==> src/rtl/despachador_llamadas_pkg.sv <==
// Shared definitions for the two-elevator call dispatcher: per-elevator
// FSM state encoding, elevator direction codes and default sizing.
package despacho_pkg;

  localparam int N_PISOS_DEF        = 4;
  localparam int PISO_W_DEF         = 2;
  localparam int TIMEOUT_CICLOS_DEF = 1024;

  typedef enum logic [1:0] {
    LIBRE     = 2'd0,
    ASIGNANDO = 2'd1,
    EN_VIAJE  = 2'd2
  } estado_t;

  localparam logic [1:0] DIR_PARADO = 2'b00;
  localparam logic [1:0] DIR_SUBE   = 2'b01;
  localparam logic [1:0] DIR_BAJA   = 2'b10;

endpackage

==> src/rtl/despachador_llamadas_asignador_asc.sv <==
// Per-elevator assignment engine: FSM LIBRE -> ASIGNANDO -> EN_VIAJE,
// destino/valid registers, arrival detection and, with the macro
// DESPACHO_TIMEOUT_EN defined, an ack timeout that releases the call.
//
// Handshake: o_valido rises with o_destino loaded and both stay constant
// until i_ack is sampled high on a clock edge; that edge completes the
// transfer and o_valido is low from the next cycle. i_ack is ignored while
// o_valido is low.
module asignador_asc
  import despacho_pkg::*;
#(
  parameter int PISO_W         = PISO_W_DEF,
  parameter int TIMEOUT_CICLOS = TIMEOUT_CICLOS_DEF
) (
  input  logic              clk,
  input  logic              rst,
  input  logic              i_asignar,
  input  logic [PISO_W-1:0] i_destino,
  input  logic [PISO_W-1:0] i_piso,
  input  logic [1:0]        i_direccion,
  input  logic              i_puertas,
  input  logic              i_ack,
  output logic [PISO_W-1:0] o_destino,
  output logic              o_valido,
  output logic              o_elegible,
  output logic              o_llegada,
  output logic              o_timeout,
  output logic [1:0]        o_estado
);

  estado_t           r_estado;
  estado_t           w_estado_sig;
  logic [PISO_W-1:0] r_destino;
  logic              r_valido;
  logic              w_llegada;
  logic              w_timeout;

`ifdef DESPACHO_TIMEOUT_EN
  localparam int CNT_W = $clog2(TIMEOUT_CICLOS + 1);
  logic [CNT_W-1:0] r_cnt;
  logic             r_excluir;

  // Counts cycles spent waiting for ack; restarts on every new assignment.
  always_ff @(posedge clk or posedge rst) begin
    if (rst) begin
      r_cnt     <= '0;
      r_excluir <= 1'b0;
    end else begin
      r_cnt     <= (r_estado == ASIGNANDO && w_estado_sig == ASIGNANDO) ? r_cnt + 1'b1 : '0;
      r_excluir <= w_timeout;
    end
  end

  assign o_elegible = (r_estado == LIBRE) && (i_direccion == DIR_PARADO) && !r_excluir;
`else
  assign o_elegible = (r_estado == LIBRE) && (i_direccion == DIR_PARADO);
`endif

  // Next-state logic; arrival and timeout are single-cycle strobes to the top.
  always_comb begin
    w_estado_sig = r_estado;
    w_llegada    = 1'b0;
    w_timeout    = 1'b0;
    case (r_estado)
      LIBRE: begin
        if (i_asignar) w_estado_sig = ASIGNANDO;
      end
      ASIGNANDO: begin
        if (i_ack) begin
          w_estado_sig = EN_VIAJE;
        end
`ifdef DESPACHO_TIMEOUT_EN
        else if (r_cnt == CNT_W'(TIMEOUT_CICLOS - 1)) begin
          w_timeout    = 1'b1;
          w_estado_sig = LIBRE;
        end
`endif
      end
      EN_VIAJE: begin
        if (i_piso == r_destino && i_puertas) begin
          w_llegada    = 1'b1;
          w_estado_sig = LIBRE;
        end
      end
      default: w_estado_sig = LIBRE;
    endcase
  end

  // State, destino and valid registers; destino only loads from LIBRE.
  always_ff @(posedge clk or posedge rst) begin
    if (rst) begin
      r_estado  <= LIBRE;
      r_destino <= '0;
      r_valido  <= 1'b0;
    end else begin
      r_estado <= w_estado_sig;
      r_valido <= (w_estado_sig == ASIGNANDO);
      if (r_estado == LIBRE && i_asignar) r_destino <= i_destino;
    end
  end

  assign o_destino = r_destino;
  assign o_valido  = r_valido;
  assign o_llegada = w_llegada;
  assign o_timeout = w_timeout;
  assign o_estado  = r_estado;

endmodule

==> src/rtl/despachador_llamadas.sv <==
// Call dispatcher for two elevators: latches call-button rising edges,
// picks the lowest unassigned pending floor and hands it to the closest
// idle elevator (tie -> elevator 1), at most one assignment per cycle.
// Optional ack timeout is enabled with the macro DESPACHO_TIMEOUT_EN.
module despachador_llamadas
  import despacho_pkg::*;
#(
  parameter int N_PISOS        = N_PISOS_DEF,
  parameter int PISO_W         = PISO_W_DEF,
  parameter int TIMEOUT_CICLOS = TIMEOUT_CICLOS_DEF
) (
  input  logic               clk,
  input  logic               rst,
  input  logic [N_PISOS-1:0] llamada,
  input  logic [PISO_W-1:0]  piso_asc_1,
  input  logic [1:0]         direccion_asc_1,
  input  logic               puertas_abiertas_asc_1,
  input  logic               destino_ack_asc_1,
  input  logic [PISO_W-1:0]  piso_asc_2,
  input  logic [1:0]         direccion_asc_2,
  input  logic               puertas_abiertas_asc_2,
  input  logic               destino_ack_asc_2,
  output logic [PISO_W-1:0]  destino_asc_1,
  output logic               destino_valido_asc_1,
  output logic [PISO_W-1:0]  destino_asc_2,
  output logic               destino_valido_asc_2,
  output logic [N_PISOS-1:0] llamadas_pendientes
);

  logic [N_PISOS-1:0] r_llamada_prev;
  logic [N_PISOS-1:0] r_pendiente;
  logic [N_PISOS-1:0] r_asignada;

  logic [N_PISOS-1:0] w_flanco;
  logic [N_PISOS-1:0] w_libres;
  logic [N_PISOS-1:0] w_limpiar;
  logic [N_PISOS-1:0] w_liberar;
  logic [N_PISOS-1:0] w_marcar;
  logic [PISO_W-1:0]  w_cand;
  logic               w_hay_cand;
  logic [PISO_W-1:0]  w_dist_1;
  logic [PISO_W-1:0]  w_dist_2;
  logic               w_eleg_1, w_eleg_2;
  logic               w_asig_1, w_asig_2;
  logic               w_llegada_1, w_llegada_2;
  logic               w_timeout_1, w_timeout_2;
  logic [1:0]         w_estado_1, w_estado_2;

  assign w_flanco = llamada & ~r_llamada_prev;
  assign w_libres = r_pendiente & ~r_asignada;

  // Lowest-index pending floor that no elevator is serving yet.
  always_comb begin
    w_cand     = '0;
    w_hay_cand = 1'b0;
    for (int i = N_PISOS - 1; i >= 0; i--) begin
      if (w_libres[i]) begin
        w_hay_cand = 1'b1;
        w_cand     = PISO_W'(i);
      end
    end
  end

  // Distance arbitration between eligible elevators; ties favour elevator 1.
  always_comb begin
    w_dist_1 = (piso_asc_1 > w_cand) ? piso_asc_1 - w_cand : w_cand - piso_asc_1;
    w_dist_2 = (piso_asc_2 > w_cand) ? piso_asc_2 - w_cand : w_cand - piso_asc_2;
    w_asig_1 = w_hay_cand && w_eleg_1 && (!w_eleg_2 || (w_dist_1 <= w_dist_2));
    w_asig_2 = w_hay_cand && w_eleg_2 && !w_asig_1;
  end

  // Floor masks to set/clear this cycle from assignment, arrival and timeout.
  always_comb begin
    w_marcar  = '0;
    w_limpiar = '0;
    w_liberar = '0;
    if (w_asig_1 || w_asig_2) w_marcar[w_cand] = 1'b1;
    if (w_llegada_1) w_limpiar[destino_asc_1] = 1'b1;
    if (w_llegada_2) w_limpiar[destino_asc_2] = 1'b1;
    if (w_timeout_1) w_liberar[destino_asc_1] = 1'b1;
    if (w_timeout_2) w_liberar[destino_asc_2] = 1'b1;
  end

  // Call capture and masks; a new press wins over a same-cycle clear.
  always_ff @(posedge clk or posedge rst) begin
    if (rst) begin
      r_llamada_prev <= '0;
      r_pendiente    <= '0;
      r_asignada     <= '0;
    end else begin
      r_llamada_prev <= llamada;
      r_pendiente    <= (r_pendiente & ~w_limpiar) | w_flanco;
      r_asignada     <= (r_asignada & ~w_limpiar & ~w_liberar) | w_marcar;
    end
  end

  assign llamadas_pendientes = r_pendiente;

  asignador_asc #(
    .PISO_W         (PISO_W),
    .TIMEOUT_CICLOS (TIMEOUT_CICLOS)
  ) u_asc_1 (
    .clk         (clk),
    .rst         (rst),
    .i_asignar   (w_asig_1),
    .i_destino   (w_cand),
    .i_piso      (piso_asc_1),
    .i_direccion (direccion_asc_1),
    .i_puertas   (puertas_abiertas_asc_1),
    .i_ack       (destino_ack_asc_1),
    .o_destino   (destino_asc_1),
    .o_valido    (destino_valido_asc_1),
    .o_elegible  (w_eleg_1),
    .o_llegada   (w_llegada_1),
    .o_timeout   (w_timeout_1),
    .o_estado    (w_estado_1)
  );

  asignador_asc #(
    .PISO_W         (PISO_W),
    .TIMEOUT_CICLOS (TIMEOUT_CICLOS)
  ) u_asc_2 (
    .clk         (clk),
    .rst         (rst),
    .i_asignar   (w_asig_2),
    .i_destino   (w_cand),
    .i_piso      (piso_asc_2),
    .i_direccion (direccion_asc_2),
    .i_puertas   (puertas_abiertas_asc_2),
    .i_ack       (destino_ack_asc_2),
    .o_destino   (destino_asc_2),
    .o_valido    (destino_valido_asc_2),
    .o_elegible  (w_eleg_2),
    .o_llegada   (w_llegada_2),
    .o_timeout   (w_timeout_2),
    .o_estado    (w_estado_2)
  );

endmodule

==> config.mk <==
export PLATFORM = ihp-sg13g2
export DESIGN_NAME = despachador_llamadas
export DESIGN_NICKNAME = d
export VERILOG_FILES = /design/src/rtl/despachador_llamadas_pkg.sv /design/src/rtl/despachador_llamadas_asignador_asc.sv /design/src/rtl/despachador_llamadas.sv
export SDC_FILE = /design/constraint.sdc
export NUM_CORES = 1
export LEC_CHECK = 0
export BUFFER_PORTS_ARGS = -buffer_cell sg13g2_buf_2
export CORE_AREA = 30 30 93 96
export CTS_CLUSTER_DIAMETER = 150
export CTS_CLUSTER_SIZE = 8
export DETAILED_ROUTE_END_ITERATION = 12
export DIE_AREA = 0 0 123 126
export PLACE_DENSITY_LB_ADDON = 0.12
export SLEW_MARGIN = 40
export SYNTH_ARGS = -nofsm -noshare
export SYNTH_HDL_FRONTEND = slang
export SYNTH_SLANG_ARGS = --single-unit
==> constraint.sdc <==
create_clock -name clk -period 2.8 [get_ports clk]
set_input_delay 0.28 -clock clk [delete_from_list [all_inputs] [get_ports clk]]
set_output_delay 0.28 -clock clk [all_outputs]
set_load 0.01 [all_outputs]
==> metrics.md, run 1 <==
| Metric | Value |
|---|---|
| Result of the run | finished clean |
| CTS Root Buffer Type | buf_2 |
| Nature of the critical path endpoint | register |
| Initial antenna violation count | 0 |
| Area of the die | 0.0155 sq mm |
| GP Congestion | 0.496 |
| Overall Power | 0.981 mW |
| Final net count | 180 |
| Number of global-route vias before repair | 1,021 |
| Cell types occupying the most area after synthesis | dfrbpq_1, inv_1, mux2_1 |
| Maximum number of pins on one net before global-route repair | 9 |
| Share of power burned in combinational logic | 0.341 |
| Initial Util | 0.499 |
| Psw | 0.296 mW |
| Share of synthesized area occupied by flip-flops and latches | 0.490 |
| Max Clk Rate | 627 MHz |
| Pleak | 115 nW |
| Clock Skew | 9.30 ps |
| Core footprint | 0.00401 sq mm |
| DRC | 0 |
| Length of routed Metal3 wiring | 1830 um |
| Fraction of final layout cells sized beyond drive strength 1 | 0.225 |
| Number of ports placed on the die boundary | 28 |
| Clock network latency to the later pin of the worst-skew pair | 200 ps |
| Worst Hold Margin | 168 ps |
| Top cell type by total area after synthesis | dfrbpq_1 |
| CTS clock-pin slew for the worst setup and hold paths | 60 ps |
| Port Buffer Count | 27 |
| Headroom to the max-slew limit | 0.873 |
| Signal arrival time at the worst endpoint | 1690 ps |
| Clock Power Share | 0.098 |
| HP Class | in2reg |
| Period utilization | 0.570 |
| Number of nets produced by synthesis | 144 |
| Wl on Metal2 | 2270 um |
| Top cell type's share of synthesized area | 0.490 |
| Bufs on Longest Clock Path | 2 |
| Wire length of the first global-routing pass | 6650 um |
| Transition time of the tightest slew-check pin | 319 ps |
| Vias | 961 |
| Site row count | 17 |
| Mapped Cells | 126 |
| Vertical extent of the die | 126 um |
| Peak supply drop | 5320 uV |
| Area growth from synthesis to final layout | 15.2% |
| Yosys Warn Count | 1 |
| Setup CP Type | reg2reg |
| Taps Inserted | 0 |
| Commonest cells in the synthesized netlist | dfrbpq_1, inv_1, nor2_1 |
| Post-synth top flop | dfrbpq_1 |
| Total negative slack for setup checks | 0 ps |
| Flop and latch count out of synthesis | 20 |
| Sequential fraction of design power | 0.561 |
| Sw Ratio | 0.302 |
| Data required time of the worst path | 2890 ps |
| Final number of max-transition violations | 0 |
| Count of inserted antenna diode cells | 0 |
| Cts hold-fix bufs | 0 |
| Detailed Route Iter0 Violations | 59 |
| Die width | 123 um |
| Amount of wire on Metal4 after detailed routing | 116 um |
| Top-count cell post-synth | dfrbpq_1 |
| Final number of hold-violating endpoints | 0 |
| Cell Area, Placed | 0.00226 sq mm |
| Post-synthesis area per instance | 15.9 sq um |
| # Max-Cap Violations | 0 |
| Vias per inst | 6.01 |
| TritonCTS clock tree | built |
| Final HPWL DP | 3510 um |
| Cts bufs inserted | 5 |
| Netlist cell types | 22 |
| Total routing usage reported by global routing | 0.0397 |
| Final critical-path required period | 1600 ps |
| Max-fanout violation count | 0 |
| Maximum fanout along the worst path | 6 |
| Global route total overflow | 0 |
| Cell Pwr Density | 426 mW/mm^2 |
| Internal power | 0.685 mW |
| RSZ-0062 raised after global routing | no |
| Post-route core utilization | 0.575 |
| Sink Count | 20 |
| Fin area | 0.00230 sq mm |
| Number of setup violations in the final report | 0 |
| Setup bufs post-CTS | 0 |
| Uppermost layer routed | Metal4 |
| Synthesized cell area | 0.00200 sq mm |
| Wirelength, routed | 4210 um |
| Number of detailed-routing iterations run before antenna repair | 6 |
| Nature of the critical path startpoint | register |
| Post-route ant nets | 0 |
| Number of levels the H-tree was split into | 2 |
| Count of cells resized by post-cts repair | 0 |
| Detailed-route wire length per cell | 26.3 um |
==> final cells by class <==
| cell class | instances | area (sq um) |
|---|---|---|
| Fill cell | 232 | 1710 |
| Timing Repair Buffer | 29 | 259 |
| Sequential cell | 20 | 980 |
| Clock buffer | 5 | 45.4 |
| Multi-Input combinational cell | 88 | 922 |
| Inverter | 18 | 98.0 |
==> logic make-up (layout without fill, tap and decap cells) <==
kind of cell           Yosys count  in the layout  synth area share
AO/OA/AOI/OAI                   29             29             0.155
XOR/XNOR                         4              4            0.0290
buffers and inverters           18             52            0.0490
flip-flops                      20             20             0.490
multiplexers                     5              5            0.0454
AND/OR/NAND/NOR                 50             50             0.231
==> critical path: stages, from the launching register on <==
cell,delay [ps]
dfrbpq_1,240
nor2b_1,230
nor3_1,90
a221oi_1,190
nor2b_1,150
o21ai_1,180
a221oi_1,220
mux2_1,200
==> final timing paths <==
path | start | endpoint | slack (ps) | cells past startpoint
min in group asynchronous | rst | r_llamada_prev[2] | 400 | 2
max | llamadas_pendientes[1] | u_asc_2.o_destino[0] | 1200 | 7
max reg2reg | llamadas_pendientes[1] | u_asc_2.o_destino[0] | 1200 | 7
min | llamada[2] | r_llamada_prev[2] | 170 | 1
min reg2reg | r_asignada[2] | r_asignada[2] | 310 | 2
max in group asynchronous | rst | r_llamada_prev[1] | 2080 | 3
==> layout by cell type, fill, tap and decap left out <==
cell / netlist / layout
a22oi_1: 8 / 8
a21oi_1: 5 / 5
nor3_1: 8 / 8
nand2b_1: 8 / 8
buf_2: 0 / 32
and2_1: 2 / 2
dfrbpq_1: 20 / 20
inv_1: 18 / 18
nand2b_2: 1 / 1
xnor2_1: 4 / 4
a21oi_2: 1 / 1
nor2b_2: 2 / 2
or4_1: 2 / 2
nor4_1: 3 / 3
a221oi_1: 3 / 3
o21ai_1: 9 / 9
a21o_1: 3 / 3
mux2_1: 5 / 5
nand3_1: 3 / 3
nand3b_1: 2 / 2
buf_1: 0 / 2
nand2_1: 5 / 5
nor2_1: 10 / 10
nor2b_1: 4 / 4
==> layer usage <==
| layer | global-route usage | vias to the layer above |
|---|---|---|
| Metal3 | 0.0594 | 19 |
| Metal5 | 0 | - |
| Metal4 | 0.000896 | 0 |
| Metal1 | - | 522 |
| Metal2 | 0.104 | 420 |
==> power groups by stage <==
stage | sequential [mW] | clock, mW | combinational, mW
after detailed placement | 0.558 | 0 | 0.337
final | 0.551 | 0.0964 | 0.334
after floorplan | 0.552 | 0 | 0.229
after global routing | 0.559 | 0.112 | 0.373
after global placement | 0.556 | 0 | 0.331
after CTS | 0.551 | 0.100 | 0.340
==> state kept, by name, summed over array words and instances (netlist names), 2 cells and up <==
signal	count
r_asignada	4
r_llamada_prev	4
u_asc_2.o_destino	2
u_asc_1.o_destino	2
llamadas_pendientes	4
==> per-stage QoR <==
step                instances  setup slack [ps]
floorplan                 126              1400
global placement          155              1300
detailed placement        155              1240
CTS                       160              1220
global route              160              1090
finish                    160              1200
(Power assumes the default switching activity.)
==> run 2: changes to the inputs <==
--- a/config.mk
+++ b/config.mk
@@ -6,11 +6,11 @@
 export NUM_CORES = 1
 export LEC_CHECK = 0
 export BUFFER_PORTS_ARGS = -buffer_cell sg13g2_buf_2
-export CORE_AREA = 30 30 93 96
+export CORE_MARGIN = 30
+export CORE_UTILIZATION = 48
 export CTS_CLUSTER_DIAMETER = 150
 export CTS_CLUSTER_SIZE = 8
 export DETAILED_ROUTE_END_ITERATION = 12
-export DIE_AREA = 0 0 123 126
 export PLACE_DENSITY_LB_ADDON = 0.12
 export SLEW_MARGIN = 40
 export SYNTH_ARGS = -nofsm -noshare
==> constraint.sdc (replaced) <==
create_clock -name clk -period 1.4 [get_ports clk]
set_input_delay 0.14 -clock clk [delete_from_list [all_inputs] [get_ports clk]]
set_output_delay 0.14 -clock clk [all_outputs]
set_load 0.01 [all_outputs]
==> run 2 against run 1 <==
Effect of this change: the flow now finishes with violations (setup timing); wire length is 0.38% higher; fmax is 13% higher; utilization increased by 1.0 points; total power rose by 110%; clock-buffer cell count is the same; combinational power up 130%; register-to-register slack lost 1200 ps; worst setup slack worse by 1200 ps; first-iteration DRC count shrank 19%; critical path type unchanged; critical endpoint is now u_asc_1.o_destino[0]; largest cell class unchanged.
==> metrics.md, run 2 (same netlist as run 1, synthesis figures left out) <==
| Metric | Value |
|---|---|
| Result of the run | finished with violations |
| Violated checks | setup timing |
| Initial antenna violation count | 0 (unchanged) |
| Fraction of final layout cells sized beyond drive strength 1 | 0.227 (+0.00174) |
| Register-to-register setup slack | -10 ps (-1220 ps) |
| Number of levels the H-tree was split into | 2 (unchanged) |
| DRC | 0 (unchanged) |
| Worst path setup slack after routing | -13.1 ps (-1220 ps) |
| Global route total overflow | 0 (unchanged) |
| Taps Inserted | 0 (unchanged) |
| Most used routing layer | Metal2 |
| Detailed Route Iter0 Violations | 48 (-19%) |
| Number of ports placed on the die boundary | 28 (unchanged) |
| Sw Ratio | 0.299 (-0.00227) |
| Vertical extent of the die | 125 um (-1.2%) |
| Number of detailed-routing iterations run before antenna repair | 4 (-2) |
| Number of global-route vias before repair | 1,035 (+1.4%) |
| HP Class | in2reg |
| Final net count | 192 (+6.7%) |
| Maximum number of pins on one net before global-route repair | 9 (unchanged) |
| Register area | 982 sq um (+0.19%) |
| Clock Skew | 2.47 ps (-6.84 ps) |
| Cell Pwr Density | 851 mW/mm^2 (+100%) |
| RSZ-0062 raised after global routing | yes |
| Headroom to the max-slew limit | 0.884 (+0.0112) |
| Cell Area, Placed | 0.00231 sq mm (+2.1%) |
| Capturing element of the worst setup path | u_asc_1.o_destino[0] |
| Number of setup violations in the final report | 1 (+1) |
| Maximum fanout along the worst path | 4 (-2) |
| Signal arrival time at the worst endpoint | 1500 ps (-190 ps) |
| CTS Root Buffer Type | buf_2 |
| Site row count | 17 (unchanged) |
| Metal3 GRT Util | 0.0576 (-0.00185) |
| Wirelength, routed | 4230 um (+0.38%) |
| Psw | 0.611 mW (+110%) |
| Transition time of the tightest slew-check pin | 290 ps (-28.2 ps) |
| Final number of hold-violating endpoints | 0 (unchanged) |
| Total negative slack for setup checks | -13.1 ps (-13.1 ps) |
| GR Metal4 Demand/Resource | 0 (-0.000896) |
| Number of cells on the worst reg-to-reg path | 8 (+1) |
| Post-route core utilization | 0.585 (+0.0100) |
| Vias | 1,010 (+5.1%) |
| Pleak | 117 nW (+1.3%) |
| Sink Count | 20 (unchanged) |
| Detailed-route wire length per cell | 24.6 um (-6.6%) |
| Nature of the critical path startpoint | register |
| Post-route ant nets | 0 (unchanged) |
| GP Congestion | 0.493 (-0.59%) |
| Nature of the critical path endpoint | register |
| Share of power burned in combinational logic | 0.371 (+0.030) |
| Area of the die | 0.0155 sq mm (about the same) |
| Clock network latency to the later pin of the worst-skew pair | 190 ps (about the same) |
| Area growth from synthesis to final layout | 20.0% |
| Internal power | 1.43 mW (+110%) |
| Bufs on Longest Clock Path | 2 (unchanged) |
| Total routing usage reported by global routing | 0.0374 (-0.00226) |
| Fin area | 0.00240 sq mm (+4.1%) |
| # Max-Cap Violations | 0 (unchanged) |
| Highest-count cells in the layout ignoring fill and taps | buf_2, dfrbpq_1, inv_1 |
| Worst Setup SP | r_asignada[2] |
| Metal2 track utilization from global routing | 0.0966 (-0.00766) |
| Max-fanout violation count | 0 (unchanged) |
| Final critical-path required period | 1410 ps (-183 ps) |
| Count of inserted antenna diode cells | 0 (unchanged) |
| Sequential fraction of design power | 0.537 (-0.024) |
| Period utilization | 1.01 (+0.439) |
| TritonCTS clock tree | built |
| Setup CP Type | reg2reg |
| Peak supply drop | 5470 uV (+2.8%) |
| R2r startpoint | r_asignada[2] |
| Data required time of the worst path | 1480 ps (-1410 ps) |
| Multi-input combinational cell area | 925 sq um (+0.39%) |
| Most common cell after layout, fill and taps aside | buf_2 |
| Overall Power | 2.04 mW (+110%) |
| Die width | 125 um (+1.3%) |
| Initial Util | 0.487 (-0.0112) |
| Final number of max-transition violations | 0 (unchanged) |
| Max Clk Rate | 708 MHz (+13%) |
| Clock Power Share | 0.092 (-0.006) |
| Final HPWL DP | 3510 um (about the same) |
| Crit Reg-Reg Endpoint | u_asc_1.o_destino[0] |
| CTS clock-pin slew for the worst setup and hold paths | 60 ps (about the same) |
| Core footprint | 0.00410 sq mm (+2.3%) |
| Cts hold-fix bufs | 0 (unchanged) |
| Fillcell total | 236 (+1.7%) |
| Vias per inst | 5.87 (-2.2%) |
| Wire length of the first global-routing pass | 6450 um (-3.0%) |
| Cts bufs inserted | 5 (unchanged) |
| Port Buffer Count | 27 (unchanged) |
## run 2: cell types whose count changed in the layout (fill, tap and decap cells not counted), sizes merged
cell  before  now
buf       34   46
## run 2: power by group through the flow
stage / Clock (mW) / Combinational, mW / Sequential, mW
after floorplan: 0 / 0.460 / 1.11
after global placement: 0 / 0.705 / 1.10
after detailed placement: 0 / 0.713 / 1.11
after CTS: 0.196 / 0.728 / 1.10
after global routing: 0.220 / 0.834 / 1.11
final: 0.188 / 0.757 / 1.10
## run 2: cell type report
class | count | share of cell area
multi-input cells | 88 | 0.386
repair buffers | 41 | 0.145
inverters | 18 | 0.0408
clock buffers | 5 | 0.0189
flip-flops and latches | 20 | 0.409
## run 2: repair_timing
action	in CTS	in global routing
gates resized for setup	1	1
endpoints found under the setup margin	1	5
pin swaps	3	4
cloned	0	0
setup buffers	2	4
## run 2: worst min-delay path by stage
stage	start	to	cells after the start	slack [ps]
floorplan	llamada[0]	r_llamada_prev[0]	0	170
global placement	llamada[1]	r_llamada_prev[1]	1	240
detailed placement	llamada[2]	r_llamada_prev[2]	1	240
CTS	llamada[0]	r_llamada_prev[0]	1	30
global route	llamada[2]	r_llamada_prev[2]	1	5
finish	llamada[0]	r_llamada_prev[0]	1	40
## run 2: worst max-delay path, cell delays in order, from the launching register on
cell and delay, ps:
dfrbpq_2 190, nand2b_2 130, mux2_1 140, a221oi_1 160, nor2b_1 140, o21ai_1 120
buf_1 90, o21ai_1 140, mux2_1 190
## run 2: through the flow
step                      worst slack (ps)  hold slack, ps  std cells
after floorplan                       42.7             172        126
final                                -13.1            35.5        172
after global placement                36.6             237        161
after CTS                             2.02            27.8        168
after global routing                  -112            4.82        172
after detailed placement              15.8             238        161
## run 2: layer usage
| layer | vias up | wire length, um |
|---|---|---|
| Metal5 | - | 0 |
| Metal4 | 0 | 36 |
| Metal3 | 9 | 1770 |
| Metal1 | 543 | - |
| Metal2 | 458 | 2420 |
